File: src/rtl/traffic_pkg.sv
// Shared phase, lamp and direction definitions for the intersection phase scheduler.
package traffic_pkg;

  typedef enum logic [1:0] {
    ALL_RED = 2'd0,
    GREEN   = 2'd1,
    YELLOW  = 2'd2
  } phase_t;

  localparam logic [2:0] LAMP_RED = 3'b100;
  localparam logic [2:0] LAMP_YEL = 3'b010;
  localparam logic [2:0] LAMP_GRN = 3'b001;

  localparam logic [1:0] DIR_N = 2'd0;
  localparam logic [1:0] DIR_E = 2'd1;
  localparam logic [1:0] DIR_S = 2'd2;
  localparam logic [1:0] DIR_W = 2'd3;

  // Packed lamp word {w,s,e,n}: only the granted approach may leave red.
  function automatic logic [11:0] lamp_vec(input phase_t ph, input logic [1:0] dir);
    logic [11:0] v;
    for (int k = 0; k < 4; k++) begin
      v[3*k +: 3] = LAMP_RED;
      if (dir == 2'(k)) begin
        if (ph == GREEN)       v[3*k +: 3] = LAMP_GRN;
        else if (ph == YELLOW) v[3*k +: 3] = LAMP_YEL;
      end
    end
    return v;
  endfunction

endpackage

File: src/rtl/rr_pick4.sv
// Rotating-priority encoder: first set bit of pending searching last+1, last+2, ... modulo 4.
module rr_pick4 (
  input  logic [3:0] pending,
  input  logic [1:0] last,
  output logic [1:0] idx,
  output logic       found
);

  logic [1:0] cand;

  // Scan farthest to nearest so the nearest requester after last wins.
  always_comb begin
    idx   = last;
    found = |pending;
    cand  = last;
    for (int i = 4; i >= 1; i--) begin
      cand = last + 2'(i);
      if (pending[cand]) idx = cand;
    end
  end

endmodule

File: src/rtl/traffic_phase_sched.sv
// Demand-driven four-way phase scheduler: round-robin green grants bounded by
// min/max green, fixed yellow, all-red clearance, and emergency preempt.
module traffic_phase_sched
  import traffic_pkg::*;
#(
  parameter int unsigned GREEN_MIN  = 20,
  parameter int unsigned GREEN_MAX  = 60,
  parameter int unsigned YELLOW_CYC = 5,
  parameter int unsigned ALLRED_CYC = 2,
  parameter int unsigned TIMER_W    = 8
) (
  input  logic       clk,
  input  logic       rst,
  input  logic [3:0] req,
  input  logic       preempt_vld,
  input  logic [1:0] preempt_dir,
  output logic [2:0] n_lights,
  output logic [2:0] e_lights,
  output logic [2:0] s_lights,
  output logic [2:0] w_lights,
  output logic [1:0] phase,
  output logic [1:0] cur_dir
);

  localparam logic [TIMER_W-1:0] AR_TERM   = TIMER_W'(ALLRED_CYC - 1);
  localparam logic [TIMER_W-1:0] GMIN_TERM = TIMER_W'(GREEN_MIN - 1);
  localparam logic [TIMER_W-1:0] GMAX_TERM = TIMER_W'(GREEN_MAX - 1);
  localparam logic [TIMER_W-1:0] Y_TERM    = TIMER_W'(YELLOW_CYC - 1);

  phase_t               state;
  logic [TIMER_W-1:0]   timer;
  logic [TIMER_W-1:0]   term_c;
  logic [3:0]           pending;
  logic [3:0]           dir_mask_c;
  logic [3:0]           green_mask_c;
  logic [3:0]           others_c;
  logic [1:0]           pick_idx;
  logic                 pick_found;
  logic                 to_green_c;
  logic                 to_yellow_c;
  logic                 to_allred_c;
  logic [1:0]           green_dir_c;

  rr_pick4 u_pick (
    .pending (pending),
    .last    (cur_dir),
    .idx     (pick_idx),
    .found   (pick_found)
  );

  assign dir_mask_c   = 4'b0001 << cur_dir;
  assign others_c     = pending & ~dir_mask_c;
  assign green_mask_c = (state == GREEN) ? dir_mask_c : 4'b0000;

  // Transition conditions and per-state timer terminal count.
  always_comb begin
    term_c      = AR_TERM;
    to_green_c  = 1'b0;
    to_yellow_c = 1'b0;
    to_allred_c = 1'b0;
    green_dir_c = pick_idx;
    case (state)
      ALL_RED: begin
        term_c = AR_TERM;
        if (timer >= AR_TERM) begin
          if (preempt_vld) begin
            to_green_c  = 1'b1;
            green_dir_c = preempt_dir;
          end else if (pick_found) begin
            to_green_c = 1'b1;
          end
        end
      end
      GREEN: begin
        term_c = GMAX_TERM;
        if (preempt_vld) to_yellow_c = (preempt_dir != cur_dir);
        else             to_yellow_c = (timer >= GMIN_TERM) && (|others_c) &&
                                       (!req[cur_dir] || (timer >= GMAX_TERM));
      end
      YELLOW: begin
        term_c      = Y_TERM;
        to_allred_c = (timer == Y_TERM);
      end
      default: ;
    endcase
  end

  // Phase FSM with registered lamps, phase and grant direction.
  always_ff @(posedge clk) begin
    if (rst) begin
      state    <= ALL_RED;
      phase    <= ALL_RED;
      timer    <= '0;
      pending  <= 4'b0000;
      cur_dir  <= DIR_W;
      {w_lights, s_lights, e_lights, n_lights} <= {4{LAMP_RED}};
    end else begin
      pending <= (pending | req) & ~green_mask_c;
      timer   <= (timer < term_c) ? timer + TIMER_W'(1) : timer;
      if (to_green_c) begin
        state   <= GREEN;
        phase   <= GREEN;
        timer   <= '0;
        cur_dir <= green_dir_c;
        {w_lights, s_lights, e_lights, n_lights} <= lamp_vec(GREEN, green_dir_c);
      end else if (to_yellow_c) begin
        state <= YELLOW;
        phase <= YELLOW;
        timer <= '0;
        {w_lights, s_lights, e_lights, n_lights} <= lamp_vec(YELLOW, cur_dir);
      end else if (to_allred_c) begin
        state <= ALL_RED;
        phase <= ALL_RED;
        timer <= '0;
        {w_lights, s_lights, e_lights, n_lights} <= {4{LAMP_RED}};
      end
    end
  end

endmodule

File: config.mk
export PLATFORM = asap7
export DESIGN_NAME = traffic_phase_sched
export DESIGN_NICKNAME = d
export VERILOG_FILES = /design/src/rtl/traffic_pkg.sv /design/src/rtl/rr_pick4.sv /design/src/rtl/traffic_phase_sched.sv
export SDC_FILE = /design/constraint.sdc
export NUM_CORES = 1
export LEC_CHECK = 0
export ABC_AREA = 1
export BUFFER_PORTS_ARGS = -buffer_cell BUFx2_ASAP7_75t_R
export CAP_MARGIN = 40
export CORE_ASPECT_RATIO = 0.8
export CORE_MARGIN = 1
export CORE_UTILIZATION = 48
export CORNER = WC
export CTS_CLUSTER_DIAMETER = 8
export CTS_CLUSTER_SIZE = 20
export DETAILED_ROUTE_END_ITERATION = 10
export PLACE_DENSITY = 0.68
export SETUP_SLACK_MARGIN = 50.0
export SYNTH_ARGS = -nofsm -noshare
export SYNTH_HDL_FRONTEND = slang
export SYNTH_HIERARCHICAL = 1
export SYNTH_MINIMUM_KEEP_SIZE = 0
export SYNTH_SLANG_ARGS = --single-unit
File: constraint.sdc
# times in ps, capacitances in fF
create_clock -name clk -period 1530 [get_ports clk]
set_input_delay 0 -clock clk [delete_from_list [all_inputs] [get_ports clk]]
set_output_delay 0 -clock clk [all_outputs]
set_load 1 [all_outputs]
# [Yosys cells after proc, flatten, opt, wreduce, memory -nomap -nowiden]
# Index checks and enable logic that the tools add are counted.
[word_totals] ff_bits=28 inputBits=9 out_inout_bits=16 wordCells=93
[op_classes] add_sub_neg=4 magnitude_cmp=8 eq_ne=10 shift=1 mux=43 bitwise_logic=5 reduce_logical=13
[op_table] op="2-to-1 mux 3 bit" count=17
[op_table] op="2-to-1 mux 2 bit" count=8
[op_table] op="less-than comparator 2 x 3 -> 1 bit (second input constant)" count=4
[op_table] op="2-to-1 mux 1 bit" count=12
[op_table] op="one-hot mux 6 bit (2 select lines)" count=1
[op_table] op="OR reduction 4 bit" count=3
[op_table] op="equality test 2 bit (second input constant)" count=5
[op_table] op="adder 8 x 1 -> 8 bit (second input constant)" count=1
[op_table] op="AND 4 bit" count=2
[op_table] op="binary-select mux 1 bit (select 2 bit)" count=4
[op_table] op="equality test 8 x 3 -> 1 bit (second input constant)" count=1
[op_table] op=">= comparator 8 x 1 -> 1 bit (second input constant)" count=1
[op_table] op=">= comparator 8 x 5 -> 1 bit (second input constant)" count=1
[op_table] op=">= comparator 8 x 6 -> 1 bit (second input constant)" count=1
[op_table] op="less-than comparator 8 bit" count=1
[op_table] op="inverter 4 bit" count=2
[op_table] op="equality test 2 x 1 -> 1 bit (second input constant)" count=3
[op_table] op="zero test 2 bit" count=3
[op_table] op="adder 2 bit (second input constant)" count=2
[op_table] op="2-to-1 mux 4 bit" count=1
[op_table] op="bitwise OR 4 bit" count=1
[op_table] op="<< shifter 1 x 2 -> 4 bit (first input constant)" count=1
[op_table] op="nonzero test 3 bit" count=1
[op_table] op="adder 2 x 1 -> 2 bit (second input constant)" count=1
[op_table] op="6 further kinds" count=7

# [Depth between registers and ports, before layout]
# Gate-level depths: netlist of run 1.
[logic_depth] word_depth=12 ltp_mapped=16 depth_no_buf=14

# [Modules after synthesis]
# The synthesis of run 1 kept the hierarchy.
[by_module_without_submodules] mod="traffic_phase_sched" n_inst=1 cells_each=220 area_each_um2=25.486 seq_area_each_um2=8.165
[by_module_without_submodules] mod="rr_pick4" n_inst=1 cells_each=29 area_each_um2=3.310 seq_area_each_um2=0.000

# [Worst setup path after synthesis of run 1]
# OpenSTA, ideal clock, no wires.
[synth_path] path_type="flip-flop to flip-flop" startpoint="reg cur_dir[0]" endpoint="reg s_lights[2]" t_arrival_ps=476.4 t_required_ps=1500.0 setup_slack_ps=1023.6 path_stages_with_launch=16 path_buffers=2 period_less_slack_ps=506.4 cell_sequence="DFFHQNx1 > BUFx12f > INVx8 > BUFx12f > XOR2x1 > OAI21x1 > NAND2x2 > OR2x2 > OAI21x1 > NAND2x1 > OAI21x1 > NAND2x1 > NOR2x1 > NOR2x1 > NAND2x1 > NAND2x1"
[synth_via] elab_chain_len=12
[synth_rtl] item="start: declaration" line="traffic_phase_sched.sv:22" rtl="output logic [1:0] cur_dir"
[synth_rtl] item="start signal: assignment" line="traffic_phase_sched.sv:104" rtl="cur_dir <= green_dir_c;"
[synth_rtl] item="adder 2 bit" line="rr_pick4.sv:17" rtl="cand = last + 2'(i);"
[synth_rtl] item="binary-select mux 1 bit (select 2 bit)" line="rr_pick4.sv:18" rtl="if (pending[cand]) idx = cand;"
[synth_rtl] item="2-to-1 mux 1 bit (not written as such)" line="rr_pick4.sv:18"
[synth_rtl] item="2-to-1 mux 2 bit (2 in series)" line="rr_pick4.sv:18"
[synth_rtl] item="2-to-1 mux 2 bit (*)" line="rr_pick4.sv:18"
[synth_rtl] item="via pick_idx[1]" line="traffic_phase_sched.sv:37" rtl="logic [1:0] pick_idx;"
[synth_rtl] item="2-to-1 mux 2 bit" line="traffic_phase_sched.sv:66" rtl="if (preempt_vld) begin"
[synth_rtl] item="2-to-1 mux 2 bit" line="traffic_phase_sched.sv:65" rtl="if (timer >= AR_TERM) begin"
[synth_rtl] item="2-to-1 mux 2 bit (*)" line="traffic_phase_sched.sv:62" rtl="case (state)"
[synth_rtl] item="equality test 2 bit (*)" line="traffic_pkg.sv:24" rtl="if (dir == 2'(k)) begin"
[synth_rtl] item="2-to-1 mux 3 bit (*)" line="traffic_pkg.sv:24"
[synth_rtl] item="2-to-1 mux 3 bit (*)" line="traffic_phase_sched.sv:100" rtl="if (to_green_c) begin"
[synth_rtl] item="end signal: assignment" line="traffic_phase_sched.sv:96" rtl="{w_lights, s_lights, e_lights, n_lights} <= {4{LAMP_RED}};"
[synth_rtl] item="end signal: assignment" line="traffic_phase_sched.sv:105" rtl="{w_lights, s_lights, e_lights, n_lights} <= lamp_vec(GREEN, green_dir_c);"
[synth_rtl] item="end signal: assignment" line="traffic_phase_sched.sv:110" rtl="{w_lights, s_lights, e_lights, n_lights} <= lamp_vec(YELLOW, cur_dir);"
[synth_rtl] item="end: declaration" line="traffic_phase_sched.sv:19" rtl="output logic [2:0] s_lights,"
# Mark *: on every way through the listed nets, which the timed path passes. The rest lies on a longest branch. The select of a mux whose other input is x is not followed.
# A chain may end at the register's enable or synchronous reset.

# [Worst setup path after layout of run 1]
# Ends and elaborated chain as after synthesis.

==> results of run 1 <==
[worst min-delay path by stage]
stage / from / end / slack, ps / cells after the start
floorplan: rst / w_lights[2] / 40 / 3
global placement: req[0] / pending[0] / 60 / 2
detailed placement: req[2] / pending[2] / 60 / 2
CTS: preempt_dir[1] / cur_dir[1] / 10 / 5
global route: req[2] / pending[2] / 10 / 4
finish: preempt_dir[1] / cur_dir[1] / 11 / 5
[routing by layer]
layer,global-route usage (%),up-vias,part of all wire [%]
M7,0,-,0
M6,0,0,0
M5,1.501,0,1.9
M4,2.497,12,8.3
M3,11.49,83,44
M2,15.70,1031,46
M1,-,825,-
[timing repair]
item                       CTS  global route
resized for setup            0             0
hold endpoints to repair    16             0
hold buffers                12             0
setup endpoints to repair    0             0
[cell type report]
class                   instances  area [um2]  share of cell area, %
flip-flops and latches         28       8.165                  25.57
clock inverters                 1     0.07290                 0.2283
multi-input cells             165       17.13                  53.65
inverters                      46       2.260                  7.078
clock buffers                   3      0.2187                 0.6849
well taps                      50       1.458                  4.566
repair buffers                 36       2.624                  8.219
[registers in the layout, summed over array words and instances (netlist names)]
register and count:
w_lights 3, n_lights 3, timer 8, s_lights 3, cur_dir 2, state 1, phase 1, e_lights 3
pending 4
[power by group through the flow]
stage	combinational [mW]	sequential [mW]	clock, mW
after global routing	0.0664	0.0294	0.00759
after CTS	0.0631	0.0291	0.00730
after global placement	0.0624	0.0298	0
after floorplan	0.0592	0.0285	0
final	0.0628	0.0291	0.00705
after detailed placement	0.0625	0.0299	0
[through the flow]
step                std cells  instance area [um2]  power, mW
global placement          313                30.76    0.09215
global route              329                31.93     0.1033
finish                    329                31.93    0.09895
detailed placement        313                30.76    0.09237
floorplan                 249                28.80    0.08773
CTS                       329                31.93    0.09956
[synthesized netlist by cell type, types with 2 or more instances]
master,number
BUFx12f,2
DFFHQNx1,28
AND2x2,18
INVx1,42
OAI21x1,14
OR3x1,2
XOR2x2,5
OA21x2,5
AO21x1,12
NAND2x1,39
XOR2x1,2
NOR2x1,23
NAND2x2,2
BUFx2,5
OA211x2,5
AOI21x1,21
AND2x4,2
AND3x1,5
[kinds of logic (layout without fill, tap and decap cells)]
kind of cell | Yosys count | after routing | synth area share [%]
AOI/OAI and AO/OA | 60 | 60 | 23.14
buffers and inverters | 56 | 86 | 12.15
DFF | 28 | 28 | 28.35
xor gates and xnor gates | 9 | 9 | 5.165
and+or+nand+nor | 96 | 96 | 31.19
[worst min-delay path, cell delays in order]
cell and delay [ps]:
BUFx2 23, BUFx2 30, INVx1 19, OAI21x1 21, AO21x1 32
==> insert_results.sql, run 1 <==
INSERT INTO impl_metrics (metric_group, metric, value, unit) VALUES
('floorplan', 'die-area', '95.15', 'um2'),
('setup_path', 'critical_path.top_delay_family', 'simple AND/OR/NAND/NOR gates', ''),
('synthesis', 'synth_top_area_cell', 'DFFHQNx1', ''),
('synthesis', 'ys_warn_count', '33', ''),
('timing', 'min_period_over_period', '37.40', '%'),
('cells_and_area', 'diodes', '0', ''),
('floorplan', 'die-height', '8.927', 'um'),
('synthesis', 'synth_nets', '258', ''),
('cts', 'clock-sinks', '28', ''),
('synthesis', 'seq_area_frac_synth', '28.35', '%'),
('min_path', 'hold_path.class', 'input port to flip-flop', ''),
('detailed_routing', 'avgViaCountPerCell', '5.930', ''),
('cts', 'h-tree-depth', '1', ''),
('synthesis', 'synthFlopType', 'DFFHQNx1', ''),
('grt', 'grt_first_pass_wirelength', '776', 'um'),
('timing', 'achievable-frequency', '1748', 'MHz'),
('setup_path', 'cp_data_arrival_time', '631', 'ps'),
('floorplan', 'start_util', '49.69', '%'),
('setup_path', 'setup.worst_path.start', 'cur_dir[0]', ''),
('power_and_ir_drop', 'power_frac_seq', '29.4', '%'),
('cells_and_area', 'drive_above_1_share', '30.47', '%'),
('grt', 'grt-ovfl-total', '0', ''),
('cts', 'cts-root-buf', 'BUFx2', ''),
('timing', 'fin_worst_hold_slack', '11.32', 'ps'),
('cells_and_area', 'mostFrequentLayoutCells', 'INVx1, NAND2x1, BUFx2', ''),
('outcome', 'run_status', 'finished clean', ''),
('placed_design', 'placement.setup.worst_slack', '972.8', 'ps'),
('cells_and_area', 'layout.core_utilization', '55.09', '%'),
('timing', 'timing_max_transition_violations_final', '0', ''),
('setup_path', 'r2r_end', 's_lights[2]', ''),
('job', 'max_cap_viol_count', '0', ''),
('detailed_routing', 'postRouteWirelength', '471', 'um'),
('synthesis', 'netlist_area', '28.80', 'um2'),
('cells_and_area', 'post_synthesis_to_final_layout_area_growth', '10.88', '%'),
('setup_path', 'regToRegStartpoint', 'cur_dir[0]', ''),
('timing', 'report.final.hold_viol_count', '0', ''),
('detailed_routing', 'drtIter0Drc', '31', ''),
('setup_path', 'buf_inv_on_cp', '2', ''),
('power_and_ir_drop', 'cellPowerDensity', '3099', 'nW/um2'),
('floorplan', 'io_pins', '25', ''),
('placed_design', 'gp_routability_congestion', '0.5197', ''),
('detailed_routing', 'routed-wl-m4', '39', 'um'),
('timing', 'min_period', '572.2', 'ps'),
('setup_path', 'crit_top_cell', 'NAND2x1', ''),
('cts', 'cts_setup_buffers', '0', ''),
('setup_path', 'critical_path.cell_chain', 'INVx8 > INVx5 > AND2x4 > OAI21x1 > NAND2x2 > OR2x2 > OAI21x1 > NAND2x1 > OAI21x1 > NAND2x1 > NOR2x1 > NOR2x1 > NAND2x1 > NAND2x1', ''),
('floorplan', 'floorplan.core_area', '57.96', 'um2'),
('timing', 'final.setup_skew', '8.719', 'ps'),
('detailed_routing', 'detailed_route_wire_length_per_cell', '1.432', 'um'),
('timing', 'finalSetupViolations', '0', ''),
('cts', 'total_cts_buffers', '3', ''),
('setup_path', 'r2r.worst_path.cells', '14', ''),
('detailed_routing', 'route.layer.m2.wl', '216', 'um'),
('cells_and_area', 'layout.cells.most_common', 'INVx1', ''),
('power_and_ir_drop', 'vdd_drop_max', '0.0007813', 'V'),
('cells_and_area', 'nets', '289', ''),
('grt', 'grt_util_all_layers', '6.400', '%'),
('setup_path', 'worst_setup_path_endpoint', 's_lights[2]', ''),
('cts', 'clk_latency', '79', 'ps'),
('grt', 'pin_count_of_the_biggest_net_entering_global_routing', '17', ''),
('setup_path', 'path_max_fanout', '11', ''),
('timing', 'grt_setup_unrepaired', 'no', ''),
('setup_path', 'worst-path-stages', '14', ''),
('synthesis', 'ys_seq_elements', '28', ''),
('detailed_routing', 'first_pass_iters', '2', ''),
('synthesis', 'post_synth_main_area_contributors', 'DFFHQNx1, NAND2x1, AOI21x1, NOR2x1, INVx1', ''),
('cts', 'clkSlewWorstSetupHoldPaths', '76', 'ps'),
('setup_path', 'start_kind', 'flip-flop', ''),
('power_and_ir_drop', 'power_frac_clock', '7.1', '%'),
('floorplan', 'die-width', '10.66', 'um'),
('synthesis', 'postSynthAreaPerCell', '0.1156', 'um2');
Power figures use the tool's default switching activity.
==> run 2, diff against run 1 <==
--- a/config.mk
+++ b/config.mk
@@ -15,7 +15,7 @@
 export CTS_CLUSTER_DIAMETER = 8
 export CTS_CLUSTER_SIZE = 20
 export DETAILED_ROUTE_END_ITERATION = 10
-export PLACE_DENSITY = 0.68
+export PLACE_DENSITY = 0.71
 export SETUP_SLACK_MARGIN = 50.0
 export SYNTH_ARGS = -nofsm -noshare
 export SYNTH_HDL_FRONTEND = slang
==> constraint.sdc (replaced) <==
# times in ps, capacitances in fF
create_clock -name clk -period 495 [get_ports clk]
set_input_delay 0 -clock clk [delete_from_list [all_inputs] [get_ports clk]]
set_output_delay 0 -clock clk [all_outputs]
set_load 1 [all_outputs]
==> run 2 against run 1 <==
  * The run now ends with setup timing unresolved
  * Utilization grew 4.5 points
  * Final cell count grew 6.7%
  * Wire length grew 6.2%
  * Design area grew 8.2%
  * First-iteration DRC count shrank 6.5%
  * Critical path type unchanged
  * Largest cell class unchanged
  * Highest routed layer unchanged
==> insert_results.sql, run 2 (synthesis gave the netlist of run 1 again) <==
INSERT INTO impl_metrics (metric_group, metric, value, unit) VALUES
('grt', 'grt-ovfl-total', '0', ''),
('cells_and_area', 'final_cell_count_no_fill', '351', ''),
('grt', 'first_global_vias', '1942', ''),
('grt', 'grt_util_all_layers', '6.898', '%'),
('timing', 'timing_max_transition_violations_final', '0', ''),
('setup_path', 'reg2reg_slack', '-5', 'ps'),
('cells_and_area', 'layout.cells.most_common', 'BUFx2', ''),
('setup_path', 'critPathCaptureType', 'flip-flop', ''),
('detailed_routing', 'first_pass_iters', '4', ''),
('job', 'max_cap_viol_count', '0', ''),
('setup_path', 'worst_setup_path_endpoint', 's_lights[2]', ''),
('timing', 'fin_worst_hold_slack', '9.771', 'ps'),
('cts', 'cts-root-buf', 'BUFx2', ''),
('setup_path', 'buf_inv_on_cp', '2', ''),
('detailed_routing', 'avgViaCountPerCell', '5.783', ''),
('cells_and_area', 'drive_above_1_share', '38.54', '%'),
('outcome', 'failed_checks', 'setup timing', ''),
('setup_path', 'critical_path.top_delay_family', 'simple AND/OR/NAND/NOR gates', ''),
('timing', 'max_slew_margin_vs_limit', '52.75', '%'),
('floorplan', 'row_count', '25', ''),
('min_path', 'hold_path.class', 'input port to flip-flop', ''),
('cts', 'cts_max_path_buffers', '2', ''),
('detailed_routing', 'postRouteWirelength', '500', 'um'),
('setup_path', 'start_kind', 'flip-flop', ''),
('detailed_routing', 'drc_errors', '0', ''),
('detailed_routing', 'detailed_route_wire_length_per_cell', '1.425', 'um'),
('timing', 'layout_setup_ws', '-4.868', 'ps'),
('floorplan', 'die-height', '8.927', 'um'),
('timing', 'final.setup_skew', '9.179', 'ps'),
('cells_and_area', 'top_regs', 'timer x8, pending x4', ''),
('setup_path', 'timing.critical_path.slowest_cell_delay', '133', 'ps'),
('placed_design', 'numPlacedInstances', '322', ''),
('detailed_routing', 'drtAntennaViolNets', '0', ''),
('cts', 'clkSlewWorstSetupHoldPaths', '78', 'ps'),
('floorplan', 'floorplan.core_area', '57.96', 'um2'),
('cells_and_area', 'diodes', '0', ''),
('floorplan', 'die-area', '95.15', 'um2'),
('placed_design', 'place.detailed.hpwl', '381.7', 'um'),
('detailed_routing', 'drtIter0Drc', '29', ''),
('setup_path', 'critical_path.cell_chain', 'BUFx6f > INVx6 > AND2x4 > OAI21x1 > NAND2x2 > OR2x2 > OAI21x1 > NAND2x1 > OAI21x1 > NAND2x1 > NOR2x1 > NOR2x1 > NAND2x1 > NAND2x1', ''),
('setup_path', 'cp.required', '554', 'ps'),
('setup_path', 'r2r.worst_path.cells', '14', ''),
('timing', 'achievable-frequency', '2001', 'MHz'),
('power_and_ir_drop', 'vdd_drop_max', '0.002812', 'V'),
('cells_and_area', 'post_synthesis_to_final_layout_area_growth', '20.00', '%'),
('setup_path', 'r2r_end', 's_lights[2]', ''),
('setup_path', 'critPathKind', 'flip-flop to flip-flop', ''),
('cts', 'clk_latency', '80', 'ps'),
('setup_path', 'crit_top_cell', 'NAND2x1', ''),
('timing', 'report.final.hold_viol_count', '0', ''),
('setup_path', 'regToRegStartpoint', 'cur_dir[0]', ''),
('cts', 'clock-sinks', '28', ''),
('power_and_ir_drop', 'total_power', '0.3469', 'mW'),
('power_and_ir_drop', 'leakage', '438.5', 'nW'),
('cts', 'tritoncts', 'built', ''),
('cells_and_area', 'nets', '311', ''),
('timing', 'finalSetupViolations', '4', ''),
('power_and_ir_drop', 'cellPowerDensity', '10040', 'nW/um2'),
('cells_and_area', 'registers.top_by_ff_count', 'timer', ''),
('placed_design', 'placement.setup.worst_slack', '0.2892', 'ps'),
('placed_design', 'io_buffers', '24', ''),
('grt', 'grt_first_pass_wirelength', '848', 'um'),
('cells_and_area', 'largest_reg_flops', '8', ''),
('timing', 'min_period_over_period', '101.0', '%'),
('setup_path', 'cp_data_arrival_time', '559', 'ps'),
('placed_design', 'gp_routability_congestion', '0.4972', ''),
('outcome', 'run_status', 'finished with violations', ''),
('cts', 'h-tree-depth', '1', ''),
('timing', 'min_period', '499.9', 'ps'),
('cells_and_area', 'mostFrequentLayoutCells', 'BUFx2, INVx1, NAND2x1', ''),
('floorplan', 'start_util', '49.69', '%'),
('floorplan', 'die-width', '10.66', 'um'),
('setup_path', 'worst-path-stages', '14', ''),
('detailed_routing', 'dr_total_vias', '2030', ''),
('setup_path', 'setup.worst_path.start', 'cur_dir[0]', ''),
('timing', 'grt_setup_unrepaired', 'yes', ''),
('setup_path', 'path_max_fanout', '4', ''),
('setup_path', 'critical_path.slowest_cell', 'DFFHQNx2', ''),
('timing', 'timing_worst_slew_pin_value', '151.2', 'ps'),
('cts', 'total_cts_buffers', '3', ''),
('floorplan', 'io_pins', '25', ''),
('grt', 'pin_count_of_the_biggest_net_entering_global_routing', '17', '');
## run 2: per-layer routing
metal | wire length (um) | GRT usage, %
M6 | 0 | 0
M7 | 0 | 0
M5 | 8 | 1.137
M4 | 42 | 2.583
M3 | 229 | 13.17
M2 | 219 | 16.52
## run 2: how the worst min path moves through the flow
stage               cells past startpoint     endpoint  startpoint  slack, ps
detailed placement                      2   pending[1]      req[1]         59
finish                                  4   pending[3]      req[3]         10
global route                            4   pending[1]      req[1]          7
floorplan                               3  w_lights[2]         rst         40
global placement                        2   pending[0]      req[0]         59
CTS                                     4   pending[1]      req[1]          8
## run 2: area by class of cell
class                   instances  area, um2
clock inverters                 1    0.07290
well taps                      50      1.458
inverters                      46      2.333
repair inverters                1     0.1166
multi-input cells             166      17.71
clock buffers                   3     0.2187
repair buffers                 56      4.461
flip-flops and latches         28      8.179
fillers                       328      23.40
## run 2: worst reg2reg max path, stage by stage (launching register included)
cell and delay, ps:
DFFHQNx2 133, BUFx6f 44, INVx6 15, AND2x4 30, OAI21x1 19, NAND2x2 25
OR2x2 33, OAI21x1 18, NAND2x1 22, OAI21x1 33, NAND2x1 28, NOR2x1 24
NOR2x1 23, NAND2x1 16, NAND2x1 17
## run 2: repair_timing
| item | CTS | global route |
|---|---|---|
| setup buffers | 10 | 1 |
| gates resized for setup | 18 | 10 |
| gates cloned | 2 | 1 |
| hold buffers | 11 | 0 |
| setup endpoints to repair | 21 | 24 |
| pin swaps | 15 | 6 |
| endpoints found under the hold margin | 16 | 0 |
## run 2: power breakdown
| group | internal [mW] | switching, mW | leakage, nW |
|---|---|---|---|
| logic | 0.108 | 0.129 | 356 |
| registers | 0.0769 | 0.0104 | 79.0 |
| clock network | 0.00573 | 0.0166 | 3.89 |
| total | 0.190 | 0.156 | 439 |
## run 2: per-stage QoR
stage / TNS [ps] / util [%] / cell area (um2)
floorplan: -21.19 / - / 28.77
global placement: 0 / 54.24 / 31.43
detailed placement: 0 / 54.24 / 31.43
CTS: -10.55 / 58.67 / 34.00
global route: -100.6 / 59.62 / 34.55
finish: -13.57 / 59.62 / 34.55
==> run 3, diff against run 2 <==
==> constraint.sdc (replaced) <==
# times in ps, capacitances in fF
create_clock -name clk -period 440 [get_ports clk]
set_input_delay 0 -clock clk [delete_from_list [all_inputs] [get_ports clk]]
set_output_delay 0 -clock clk [all_outputs]
set_load 1 [all_outputs]
==> run 3 against run 2 <==
  * The flow still finishes with violations (setup timing)
  * First-iteration DRC count grew 59%
  * Utilization rose by 1.9 points
  * Combinational power rose by 9.7%
  * Setup slack lost 52 ps
  * Critical path depth decreased by 2
  * Design area increased by 3.2%
  * Flip-flop and latch count unchanged
  * Non-clock buffer count grew 21
==> insert_results.sql, run 3 (synthesis gave the netlist of run 1 again) <==
INSERT INTO impl_metrics (metric_group, metric, value, unit) VALUES
('floorplan', 'floorplan.core_area', '57.96', 'um2'),
('timing', 'timing_worst_slew_pin_value', '132.2', 'ps'),
('min_path', 'hold_path.class', 'input port to flip-flop', ''),
('placed_design', 'place.detailed.hpwl', '402.6', 'um'),
('setup_path', 'cp.required', '499', 'ps'),
('setup_path', 'regToRegStartpoint', 'cur_dir[0]', ''),
('detailed_routing', 'first_pass_iters', '2', ''),
('floorplan', 'die-area', '95.15', 'um2'),
('grt', 'grt_util_all_layers', '7.280', '%'),
('placed_design', 'numPlacedInstances', '350', ''),
('setup_path', 'r2r.worst_path.cells', '12', ''),
('power_and_ir_drop', 'power_frac_clock', '6.6', '%'),
('floorplan', 'io_pins', '25', ''),
('cells_and_area', 'layout.core_utilization', '61.51', '%'),
('placed_design', 'io_buffers', '24', ''),
('power_and_ir_drop', 'total_power', '0.3830', 'mW'),
('placed_design', 'gp_routability_congestion', '0.5094', ''),
('timing', 'final.setup_skew', '8.620', 'ps'),
('detailed_routing', 'dr_total_vias', '2120', ''),
('floorplan', 'start_util', '49.69', '%'),
('timing', 'achievable-frequency', '2013', 'MHz'),
('timing', 'min_period', '496.8', 'ps'),
('timing', 'finalSetupViolations', '23', ''),
('power_and_ir_drop', 'cellPowerDensity', '10740', 'nW/um2'),
('detailed_routing', 'drtAntennaViolNets', '0', ''),
('outcome', 'run_status', 'finished with violations', ''),
('power_and_ir_drop', 'power_frac_seq', '25.5', '%'),
('cells_and_area', 'post_synthesis_to_final_layout_area_growth', '23.80', '%'),
('cts', 'h-tree-depth', '1', ''),
('cells_and_area', 'top_regs', 'timer x8, pending x4', ''),
('setup_path', 'start_kind', 'flip-flop', ''),
('floorplan', 'row_count', '25', ''),
('grt', 'grt_first_pass_wirelength', '907', 'um'),
('power_and_ir_drop', 'combPwrFrac', '67.9', '%'),
('setup_path', 'worst_setup_path_endpoint', 'timer[6]', ''),
('cts', 'clk_latency', '80', 'ps'),
('timing', 'min_period_over_period', '112.9', '%'),
('setup_path', 'critPathCaptureType', 'flip-flop', ''),
('grt', 'grt-ovfl-total', '0', ''),
('setup_path', 'reg2reg_slack', '-57', 'ps'),
('detailed_routing', 'm3_wirelength', '227', 'um'),
('cells_and_area', 'registers.top_by_ff_count', 'timer', ''),
('power_and_ir_drop', 'vdd_drop_max', '0.002712', 'V'),
('cells_and_area', 'n_fill_cell', '338', ''),
('detailed_routing', 'drc_errors', '0', ''),
('detailed_routing', 'drtIter0Drc', '46', ''),
('cells_and_area', 'drive_above_1_share', '41.61', '%'),
('setup_path', 'r2r_end', 'timer[6]', ''),
('detailed_routing', 'postRouteWirelength', '514', 'um'),
('cells_and_area', 'diodes', '0', ''),
('grt', 'first_global_vias', '2090', ''),
('power_and_ir_drop', 'p_int', '0.2076', 'mW'),
('detailed_routing', 'detailed_route_wire_length_per_cell', '1.382', 'um'),
('setup_path', 'cp_data_arrival_time', '556', 'ps'),
('detailed_routing', 'routed-wl-m4', '45', 'um'),
('cts', 'total_cts_buffers', '3', ''),
('cells_and_area', 'final_cell_count_no_fill', '372', ''),
('timing', 'max_slew_margin_vs_limit', '58.69', '%'),
('floorplan', 'die-width', '10.66', 'um'),
('timing', 'fin_worst_hold_slack', '9.825', 'ps'),
('cts', 'clock-sinks', '28', ''),
('cts', 'cts-root-buf', 'BUFx2', ''),
('setup_path', 'critPathKind', 'flip-flop to flip-flop', ''),
('timing', 'report.final.hold_viol_count', '0', ''),
('grt', 'pin_count_of_the_biggest_net_entering_global_routing', '17', ''),
('cells_and_area', 'layout.cells.most_common', 'BUFx2', ''),
('job', 'max_cap_viol_count', '0', ''),
('detailed_routing', 'route.layer.m2.wl', '231', 'um'),
('cts', 'cts_max_path_buffers', '2', ''),
('power_and_ir_drop', 'leakage', '454.9', 'nW'),
('setup_path', 'setup.worst_path.start', 'cur_dir[0]', ''),
('cts', 'clkSlewWorstSetupHoldPaths', '78', 'ps'),
('detailed_routing', 'avgViaCountPerCell', '5.699', ''),
('floorplan', 'die-height', '8.927', 'um'),
('timing', 'grt_setup_unrepaired', 'yes', ''),
('cells_and_area', 'largest_reg_flops', '8', ''),
('power_and_ir_drop', 'power_switching_share', '45.69', '%'),
('outcome', 'failed_checks', 'setup timing', ''),
('cells_and_area', 'nets', '332', ''),
('setup_path', 'path_max_fanout', '5', ''),
('timing', 'timing_max_transition_violations_final', '0', ''),
('cts', 'tritoncts', 'built', ''),
('cells_and_area', 'mostFrequentLayoutCells', 'BUFx2, INVx1, NAND2x1', ''),
('timing', 'layout_setup_ws', '-56.80', 'ps'),
('timing', 'finalSetupTns', '-944.4', 'ps'),
('power_and_ir_drop', 'power.net_switching', '0.1750', 'mW');
## run 3: layout make-up
| class | instances | area (um2) | area share [%] |
|---|---|---|---|
| Clock buffer | 3 | 0.2187 | 0.6135 |
| Timing Repair Buffer | 77 | 5.803 | 16.28 |
| Multi-Input combinational cell | 166 | 17.53 | 49.16 |
| Clock inverter | 1 | 0.07290 | 0.2045 |
| Inverter | 46 | 2.289 | 6.421 |
| Sequential cell | 28 | 8.194 | 22.99 |
| Tap cell | 50 | 1.458 | 4.090 |
| Timing Repair inverter | 1 | 0.08748 | 0.2454 |
## run 3: layer usage
| layer | up-vias | share of wire (%) | track usage [%] |
|---|---|---|---|
| M1 | 914 | - | - |
| M2 | 1108 | 45 | 18.10 |
| M3 | 86 | 44 | 13.54 |
| M4 | 12 | 8.8 | 2.411 |
| M5 | 0 | 1.9 | 1.228 |
| M6 | 0 | 0 | 0 |
| M7 | - | 0 | 0 |
## run 3: worst min path at each step
stage | from | endpoint | slack (ps) | depth (start not counted)
after floorplan | rst | w_lights[2] | 40 | 3
after global placement | req[2] | pending[2] | 59 | 2
after detailed placement | req[2] | pending[2] | 59 | 2
after CTS | req[2] | pending[2] | 9 | 4
after global routing | req[0] | pending[0] | 7 | 4
final | req[2] | pending[2] | 10 | 4
## run 3: stage by stage
stage	area [um2]	setup slack [ps]
after CTS	35.44	-55.82
after global placement	33.75	-44.13
final	35.65	-56.80
after detailed placement	33.75	-50.40
after floorplan	28.97	-64.96
after global routing	35.65	-75.37
## run 3: worst max-delay path, stage by stage, from the launching register on
cell and delay, ps:
DFFHQNx2 133, BUFx3 45, INVx4 15, BUFx2 32, NAND2x1 15, AOI21x1 21, OAI21x1 18, AOI21x1 22
OAI21x1 24, AOI21x1 53, BUFx6f 44, NAND3x2 26, NOR2x1 23
## run 3: power groups by stage
stage	combinational (mW)	clock [mW]	sequential, mW
3_3_place_gp	0.248	0	0.0998
4_1_cts	0.259	0.0255	0.0979
2_1_floorplan	0.207	0	0.0988
3_5_place_dp	0.250	0	0.100
6_report	0.260	0.0252	0.0978
5_1_grt	0.275	0.0269	0.0989
## run 3: what timing repair did
| action | in CTS | in global routing |
|---|---|---|
| gates resized for setup | 3 | 1 |
| pin swaps | 5 | 1 |
| setup buffers | 3 | 1 |
| setup endpoints to repair | 24 | 24 |
| hold buffers | 12 | 0 |
| gates cloned | 2 | 0 |
| hold endpoints to repair | 16 | 0 |
